[src/rtl/serial_word_receiver.sv]
`default_nettype none
// ============================================================================
// Module   : serial_word_receiver
// Purpose  : Receive side of the tick-paced serial link. Samples SI once per
//            tick, recovers framed characters (start 0, data MSB first,
//            stop 1) and packs NBYTES good characters into one word, first
//            character in the MSBs.
// Ports    : clk        - system clock (100 MHz)
//            rst_n      - asynchronous active-low reset
//            tick       - one-cycle bit-period strobe
//            SI         - serial input, idles high
//            pdata      - last good character
//            byte_valid - one-cycle pulse when pdata updates
//            word_out   - last completed word
//            word_valid - one-cycle pulse when word_out updates
//            frame_err  - one-cycle pulse on a bad stop bit
//            busy       - high while a frame is in progress
// Revision : 1.0 - initial release
// ============================================================================
module serial_word_receiver #(
   parameter int WIDTH  = 8,
   parameter int NBYTES = 4
) (
   input  logic                    clk,
   input  logic                    rst_n,
   input  logic                    tick,
   input  logic                    SI,
   output logic [WIDTH-1:0]        pdata,
   output logic                    byte_valid,
   output logic [WIDTH*NBYTES-1:0] word_out,
   output logic                    word_valid,
   output logic                    frame_err,
   output logic                    busy
);

   localparam int c_CNT_W  = (WIDTH  > 1) ? $clog2(WIDTH)  : 1;
   localparam int c_IDX_W  = (NBYTES > 1) ? $clog2(NBYTES) : 1;
   localparam int c_WORD_W = WIDTH * NBYTES;
   localparam logic [c_CNT_W-1:0] c_LAST_BIT = c_CNT_W'(WIDTH - 1);
   localparam logic [c_IDX_W-1:0] c_LAST_IDX = c_IDX_W'(NBYTES - 1);

   typedef enum logic [1:0] {
      S_IDLE = 2'd0,
      S_DATA = 2'd1,
      S_STOP = 2'd2
   } state_t;

   state_t                r_state,      w_state_next;
   logic [WIDTH-1:0]      r_shreg,      w_shreg_next;
   logic [c_CNT_W-1:0]    r_bit_cnt,    w_bit_cnt_next;
   logic [c_IDX_W-1:0]    r_byte_idx,   w_byte_idx_next;
   logic [c_WORD_W-1:0]   r_wbuf,       w_wbuf_next;
   logic [c_WORD_W-1:0]   w_wbuf_ins;
   logic [WIDTH-1:0]      r_pdata,      w_pdata_next;
   logic [c_WORD_W-1:0]   r_word_out,   w_word_out_next;
   logic                  r_byte_valid, w_byte_valid_next;
   logic                  r_word_valid, w_word_valid_next;
   logic                  r_frame_err,  w_frame_err_next;
   logic                  r_busy,       w_busy_next;

   assign pdata      = r_pdata;
   assign byte_valid = r_byte_valid;
   assign word_out   = r_word_out;
   assign word_valid = r_word_valid;
   assign frame_err  = r_frame_err;
   assign busy       = r_busy;

   always_ff @(posedge clk or negedge rst_n) begin
      if (!rst_n) begin
         r_state      <= S_IDLE;
         r_shreg      <= '0;
         r_bit_cnt    <= '0;
         r_byte_idx   <= '0;
         r_wbuf       <= '0;
         r_pdata      <= '0;
         r_word_out   <= '0;
         r_byte_valid <= 1'b0;
         r_word_valid <= 1'b0;
         r_frame_err  <= 1'b0;
         r_busy       <= 1'b0;
      end else begin
         r_state      <= w_state_next;
         r_shreg      <= w_shreg_next;
         r_bit_cnt    <= w_bit_cnt_next;
         r_byte_idx   <= w_byte_idx_next;
         r_wbuf       <= w_wbuf_next;
         r_pdata      <= w_pdata_next;
         r_word_out   <= w_word_out_next;
         r_byte_valid <= w_byte_valid_next;
         r_word_valid <= w_word_valid_next;
         r_frame_err  <= w_frame_err_next;
         r_busy       <= w_busy_next;
      end
   end

   always_comb begin
      w_state_next      = r_state;
      w_shreg_next      = r_shreg;
      w_bit_cnt_next    = r_bit_cnt;
      w_byte_idx_next   = r_byte_idx;
      w_wbuf_next       = r_wbuf;
      w_pdata_next      = r_pdata;
      w_word_out_next   = r_word_out;
      w_byte_valid_next = 1'b0;
      w_word_valid_next = 1'b0;
      w_frame_err_next  = 1'b0;

      // Word buffer with the current character dropped into its slot, so the
      // last character of a word reaches word_out in the same cycle.
      w_wbuf_ins = r_wbuf;
      for (int s = 0; s < NBYTES; s++) begin
         if (r_byte_idx == c_IDX_W'(s)) begin
            w_wbuf_ins[c_WORD_W-1-s*WIDTH -: WIDTH] = r_shreg;
         end
      end

      if (tick) begin
         case (r_state)
            S_IDLE: begin
               // Start bit is taken on a single sample; a glitch is only
               // rejected later by the stop-bit check.
               if (!SI) begin
                  w_state_next   = S_DATA;
                  w_bit_cnt_next = '0;
               end
            end
            S_DATA: begin
               w_shreg_next   = {r_shreg[WIDTH-2:0], SI};
               w_bit_cnt_next = r_bit_cnt + 1'b1;
               if (r_bit_cnt == c_LAST_BIT) begin
                  w_state_next = S_STOP;
               end
            end
            S_STOP: begin
               w_state_next = S_IDLE;
               if (SI) begin
                  w_pdata_next      = r_shreg;
                  w_byte_valid_next = 1'b1;
                  w_wbuf_next       = w_wbuf_ins;
                  if (r_byte_idx == c_LAST_IDX) begin
                     w_word_out_next   = w_wbuf_ins;
                     w_word_valid_next = 1'b1;
                     w_byte_idx_next   = '0;
                  end else begin
                     w_byte_idx_next = r_byte_idx + 1'b1;
                  end
               end else begin
                  // Bad stop bit: the partial word is dropped.
                  w_frame_err_next = 1'b1;
                  w_byte_idx_next  = '0;
               end
            end
            default: begin
               w_state_next = S_IDLE;
            end
         endcase
      end

      w_busy_next = (w_state_next != S_IDLE);
   end

endmodule
`default_nettype wire

[config.mk]
export PLATFORM = ihp-sg13g2
export DESIGN_NAME = serial_word_receiver
export DESIGN_NICKNAME = d
export VERILOG_FILES = /design/src/rtl/serial_word_receiver.sv
export SDC_FILE = /design/constraint.sdc
export NUM_CORES = 1
export LEC_CHECK = 0
export ABC_AREA = 1
export BUFFER_PORTS_ARGS = -buffer_cell sg13g2_buf_4
export CAP_MARGIN = 20
export CORE_AREA = 20 20 110 148
export CTS_CLUSTER_SIZE = 8
export DETAILED_ROUTE_END_ITERATION = 6
export DIE_AREA = 0 0 130 168
export HOLD_SLACK_MARGIN = 0.05
export PLACE_DENSITY_LB_ADDON = 0.1
export SLEW_MARGIN = 20
export SYNTH_ARGS = -nofsm -noshare
export SYNTH_HDL_FRONTEND = slang
export SYNTH_SLANG_ARGS = --single-unit
[constraint.sdc]
create_clock -name clk -period 2 [get_ports clk]
set_input_delay 0.2 -clock clk [delete_from_list [all_inputs] [get_ports clk]]
set_output_delay 0.2 -clock clk [all_outputs]
set_load 0.05 [all_outputs]
==> out/qor.txt, run 1 <==
total number of vias -> 2,945
register area share after synthesis -> 0.610
largest net degree at the start of global routing -> 17
DP HPWL -> 8800 um
Setup violations, final -> 0
first-pass GRT wire length -> 18,600 um
Data required, critical path -> 2.22 ns
Avg WL per Cell -> 22.7 um
CP Class -> flop to flop
Synth Warn # -> 1
Sequential Power Share -> 0.609
Die X -> 130 um
Mapped Area -> 0.00667 mm2
Area growth, synth to finish -> 18.7%
Final GP Congestion -> 0.487
Leak Pwr -> 251 nW
outcome -> finished, violations left
crit path time final -> 1.22 ns
CTS Buffer Depth -> 2
net load switching power -> 967 uW
RSZ-0062 raised after global routing -> false
Worst slew margin -> 0.903
global route total overflow -> 0
CTS tree -> done
hold_sp -> tick
# diodes -> 0
Taps Inserted -> 0
Startpoint Class -> flop
crit path DAT -> 1.44 ns
Port-buffer cells -> 47
CP Launch Point -> r_byte_idx[1]
clk sinks -> 83
Iter 0 DRT Violations -> 154
Die Ht -> 168 um
ratio of total power to cell area -> 540 mW/mm2
io pins -> 48
root buffer cell -> buf_4
Clk pwr share -> 0.247
failing checks -> fanout limit
share of cells above drive strength 1 -> 0.149
Row Count -> 33
HP Class -> primary input to flop
vias in the first global route -> 2,861
syn avg cell area -> 16.1 um2
final routed DRC violation total -> 0
Final Hold Vio Count -> 0
Fmax -> 817 MHz
fillcell total -> 543
via density per instance -> 5.71
antenna violations before repair -> 0
Max-Cap Viols -> 0
Die ar. -> 0.0218 mm2
Seq cells post-synth -> 83
max-fanout violation count -> 1
Initial DRT Pass Iterations -> 4
Max Slew Vio Count -> 0
CP Capture Type -> flop
Synth Instances -> 415
Comb power frac -> 0.145
Starting Density -> 0.595
Setup TNS Final -> 0 ns
clock-pin slew on the worst setup and hold paths -> 0.03 ns
H-tree Lvls -> 4
Synthesized Nets -> 419
post-CTS sizing -> 0
Worst Skew -> 0.00308 ns
Core Area -> 0.0112 mm2
Detailed Route WL -> 11,700 um
worst-margin pin slew -> 0.243 ns
Int Pwr -> 3.31 mW
overall power consumption -> 4.28 mW
final period utilization -> 0.612
all-layer global routing usage -> 0.0774
switching share of power -> 0.226
Final nets -> 509
Peak VDD IR -> 6.05 mV
worst skew pair latency -> 0.34 ns
crit-path max FO -> 8
CTS buffer count -> 17
Synth cell types -> 15
ANT nets after route -> 0
r2r startpoint -> r_byte_idx[1]
Min Hold Slack -> 0.0969 ns
## registers in the layout, summed over array words and instances, names as in the netlist
register    flops
busy            1
byte_valid      1
frame_err       1
pdata           8
r_bit_cnt       3
r_byte_idx      2
r_shreg         8
r_state         2
r_wbuf         24
word_out       32
word_valid      1
## final cells by class
type                    count  area, um2  area share
clock inverters            13       70.8     0.00894
inverters                  21        116      0.0147
repair buffers             90       1010       0.128
flip-flops and latches     83       4070       0.514
clock buffers              17        392      0.0495
multi-input cells         292       2260       0.285
## per-layer routing
layer / track usage / vias to the layer above / wire length (um) / part of all wire
Metal3: 0.110 / 56 / 4750 / 0.41
Metal5: 0 / - / 0 / 0
Metal4: 0 / 0 / 237 / 0.020
Metal2: 0.214 / 1343 / 6730 / 0.57
Metal1: - / 1546 / - / -
## logic make-up after synthesis
family	Yosys count	share of synthesized area
buffers and inverters	40	0.0514
AND/OR/NAND/NOR	246	0.276
flip-flops	83	0.610
AO/OA/AOI/OAI	46	0.0626
## path summary, 6_finish.rpt
| path | end | slack (ns) | cells after the start |
|---|---|---|---|
| min reg2reg | r_wbuf[29] | 0.30 | 2 |
| min | r_shreg[0] | 0.1 | 3 |
| max | word_out[23] | 0.78 | 7 |
| max reg2reg | word_out[23] | 0.78 | 7 |
| min in group asynchronous | r_wbuf[27] | 0.42 | 2 |
| max in group asynchronous | pdata[4] | 0.92 | 5 |
## timing repair
action | CTS | global route
hold buffers | 2 | 0
endpoints found under the hold margin | 2 | 0
setup buffers | 0 | 0
## cell usage in the layout, fill, tap and decap left out
| cell | instances |
|---|---|
| inv_2 | 1 |
| nor2_1 | 17 |
| nand2_1 | 211 |
| buf_4 | 48 |
| nor2_2 | 4 |
| inv_1 | 33 |
| nand2_2 | 8 |
| a21oi_1 | 12 |
| dlygate4sd3_1 | 2 |
| dfrbpq_1 | 83 |
| nor3_1 | 1 |
| buf_1 | 41 |
| o21ai_1 | 34 |
| nand2b_1 | 1 |
| nand3_1 | 4 |
| buf_8 | 16 |
## worst max-delay path: stages, from the launching register on
cell and delay (ns):
dfrbpq_1 0.24, nand2_1 0.13, inv_1 0.05, nand3_1 0.23, buf_1 0.18, buf_1 0.16, nand2_1 0.06, nand2_1 0.05
## power groups by stage
stage                     Combinational, mW  Clock [mW]  Sequential (mW)
after floorplan                       0.338           0             2.66
after global placement                0.605           0             2.62
after detailed placement              0.614           0             2.63
after CTS                             0.622        1.07             2.60
after global routing                  0.691        1.14             2.61
final                                 0.619        1.05             2.60
## stage by stage
stage	utilization	std cells	cell area, um2	setup slack (ns)
floorplan	-	415	6670	1.10
global placement	0.663	484	7420	0.808
detailed placement	0.663	484	7420	0.774
CTS	0.707	516	7910	0.775
global route	0.707	516	7910	0.635
finish	0.707	516	7910	0.775
## cell usage after synthesis
cell / number / area (um2)
nand2_1: 211 / 1530
dfrbpq_1: 83 / 4070
o21ai_1: 34 / 308
inv_1: 20 / 109
nor2_1: 17 / 123
buf_1: 13 / 94.3
a21oi_1: 12 / 109
nand2_2: 8 / 87.1
buf_8: 5 / 118
nand3_1: 4 / 36.3
nor2_2: 4 / 43.5
buf_4: 1 / 14.5
inv_2: 1 / 7.26
nand2b_1: 1 / 9.07
nor3_1: 1 / 9.07
Power figures use the tool's default switching activity.
==> inputs of run 2 (changes only) <==
CORE_AREA = 20 20 114 154   (was 20 20 110 148)
DIE_AREA = 0 0 134 174   (was 0 0 130 168)
clock period = 1.25 ns   (was 2 ns; I/O delays follow)
==> out/qor.txt, run 2 (same netlist as run 1, synthesis figures left out) <==
Detailed Route WL -> 11,600 um (-0.81%)
most common cell after layout, fill and taps aside -> nand2_1
CP Capture Type -> flop
hold_sp -> word_out[7]
Die X -> 134 um (+3.1%)
Worst slew margin -> 0.903 (about the same)
Iter 0 DRT Violations -> 125 (-19%)
Initial DRT Pass Iterations -> 4 (unchanged)
Peak VDD IR -> 10.1 mV (+67%)
io pins -> 48 (unchanged)
Worst Hold Path EP -> word_out[7]
CTS tree -> done
R2R Setup Slk -> 0.12 ns (-0.66 ns)
largest net degree at the start of global routing -> 17 (unchanged)
DP HPWL -> 8810 um (+0.14%)
WHS Path Cells -> 2 (-1)
ratio of total power to cell area -> 855 mW/mm2 (+58%)
Area growth, synth to finish -> 20.1%
number of placed instances, taps included -> 490 (+1.2%)
root buffer cell -> buf_4
clock-pin slew on the worst setup and hold paths -> 0.03 ns (about the same)
outcome -> finished, violations left
Setup violations, final -> 0 (unchanged)
share of cells above drive strength 1 -> 0.161 (+0.0114)
H-tree Lvls -> 4 (unchanged)
global route total overflow -> 0 (unchanged)
crit path time final -> 1.13 ns (-0.0947 ns)
clk sinks -> 83 (unchanged)
r2r startpoint -> r_byte_idx[1]
first-pass GRT wire length -> 18,600 um (-0.31%)
ANT nets after route -> 0 (unchanged)
via density per instance -> 5.45 (-4.5%)
R2R Path End -> word_out[22]
worst-margin pin slew -> 0.244 ns (+0.000929 ns)
Avg WL per Cell -> 22.2 um (-2.1%)
Taps Inserted -> 0 (unchanged)
Die Ht -> 174 um (+3.6%)
crit path DAT -> 1.35 ns (-0.09 ns)
Core Area -> 0.0120 mm2 (+7.4%)
Worst Skew -> 0.00504 ns (+0.00196 ns)
Max Slew Vio Count -> 0 (unchanged)
max-fanout violation count -> 1 (unchanged)
Fmax -> 885 MHz (+8.4%)
max reg flops -> 32 (unchanged)
Leak Pwr -> 296 nW (+18%)
R2R depth -> 7 (unchanged)
crit-path max FO -> 8 (unchanged)
CTS Buffer Depth -> 2 (unchanged)
Port-buffer cells -> 47 (unchanged)
antenna violations before repair -> 0 (unchanged)
post-CTS setup buffer count -> 0 (unchanged)
Starting Density -> 0.554 (-0.0412)
Startpoint Class -> flop
CTS buffer count -> 17 (unchanged)
Final GP Congestion -> 0.480 (-1.3%)
Row Count -> 34 (+3.0%)
worst skew pair latency -> 0.34 ns (about the same)
final instance area -> 0.00801 mm2 (+1.2%)
Placement Cell Area -> 0.00750 mm2 (+1.0%)
total number of vias -> 2,851 (-3.2%)
HP Class -> flop to flop
Final nets -> 516 (+1.4%)
Post-Layout Cell Count -> 523 (+1.4%)
final period utilization -> 0.904 (+0.292)
Final Hold Vio Count -> 0 (unchanged)
Max-Cap Viols -> 0 (unchanged)
failing checks -> fanout limit
Data required, critical path -> 1.47 ns (-0.75 ns)
RSZ-0062 raised after global routing -> false
Setup TNS Final -> 0 ns (unchanged)
CP Class -> flop to flop
Die ar. -> 0.0233 mm2 (+6.8%)
most frequent cells in the layout -> nand2_1 (211), dfrbpq_1 (83), buf_4 (49), buf_1 (40), o21ai_1 (34)
all-layer global routing usage -> 0.0726 (-0.00480)
final routed DRC violation total -> 0 (unchanged)
# diodes -> 0 (unchanged)
vias in the first global route -> 2,897 (+1.3%)
## run 2: cell types whose count changed in the layout (fill, tap and decap cells not counted), sizes merged
cell	previous run	this run
buf	105	111
dlygate4sd3	2	3
## run 2: timing repair
| item | in CTS | in global routing |
|---|---|---|
| resized for setup | 0 | 0 |
| hold buffers | 3 | 0 |
| hold endpoints to repair | 4 | 0 |
## run 2: critical path, stage by stage (launching register included)
cell and delay, ns:
dfrbpq_1 0.23, nand2_1 0.14, inv_1 0.06, nand3_1 0.13, buf_1 0.17, buf_1 0.17
nand2_1 0.06, nand2_1 0.06
## run 2: area by class of cell
cell class | instances | area [um2]
clock buffer | 17 | 392
inverter | 21 | 116
multi-input combinational | 292 | 2260
fill | 617 | 4020
clock inverter | 13 | 70.8
timing repair buffer | 97 | 1100
sequential | 83 | 4070
## run 2: worst max-delay path by stage
| stage | startpoint | to | slack (ns) | cells after the start |
|---|---|---|---|---|
| after floorplan | r_state[1] | word_out[8] | 0.35 | 8 |
| after global placement | r_byte_idx[1] | word_out[22] | 0.15 | 7 |
| after detailed placement | r_byte_idx[1] | word_out[22] | 0.13 | 7 |
| after CTS | r_byte_idx[1] | word_out[22] | 0.13 | 7 |
| after global routing | r_byte_idx[1] | word_out[22] | 0.03 | 7 |
| final | r_byte_idx[1] | word_out[22] | 0.12 | 7 |
## run 2: metrics by stage
step / utilization / hold slack (ns) / total power [mW] / worst slack [ns]
after detailed placement: 0.623 / 0.283 / 5.19 / 0.134
after global routing: 0.666 / 0.305 / 7.11 / 0.0257
after floorplan: - / 0.181 / 4.80 / 0.349
after global placement: 0.623 / 0.281 / 5.16 / 0.150
after CTS: 0.666 / 0.294 / 6.88 / 0.128
final: 0.666 / 0.294 / 6.84 / 0.120
## run 2: routing by layer
layer,wire [um],GRT usage,vias up,part of all wire
Metal5,0,0,-,0
Metal2,6650,0.194,1255,0.57
Metal4,284,0,0,0.024
Metal1,-,-,1561,-
Metal3,4690,0.107,35,0.40
## run 2: report_power, final
| part | switching (mW) | internal, mW | total (mW) |
|---|---|---|---|
| Clock | 0.690 | 0.996 | 1.69 |
| Sequential | 0.156 | 4.01 | 4.17 |
| Combinational | 0.697 | 0.290 | 0.987 |
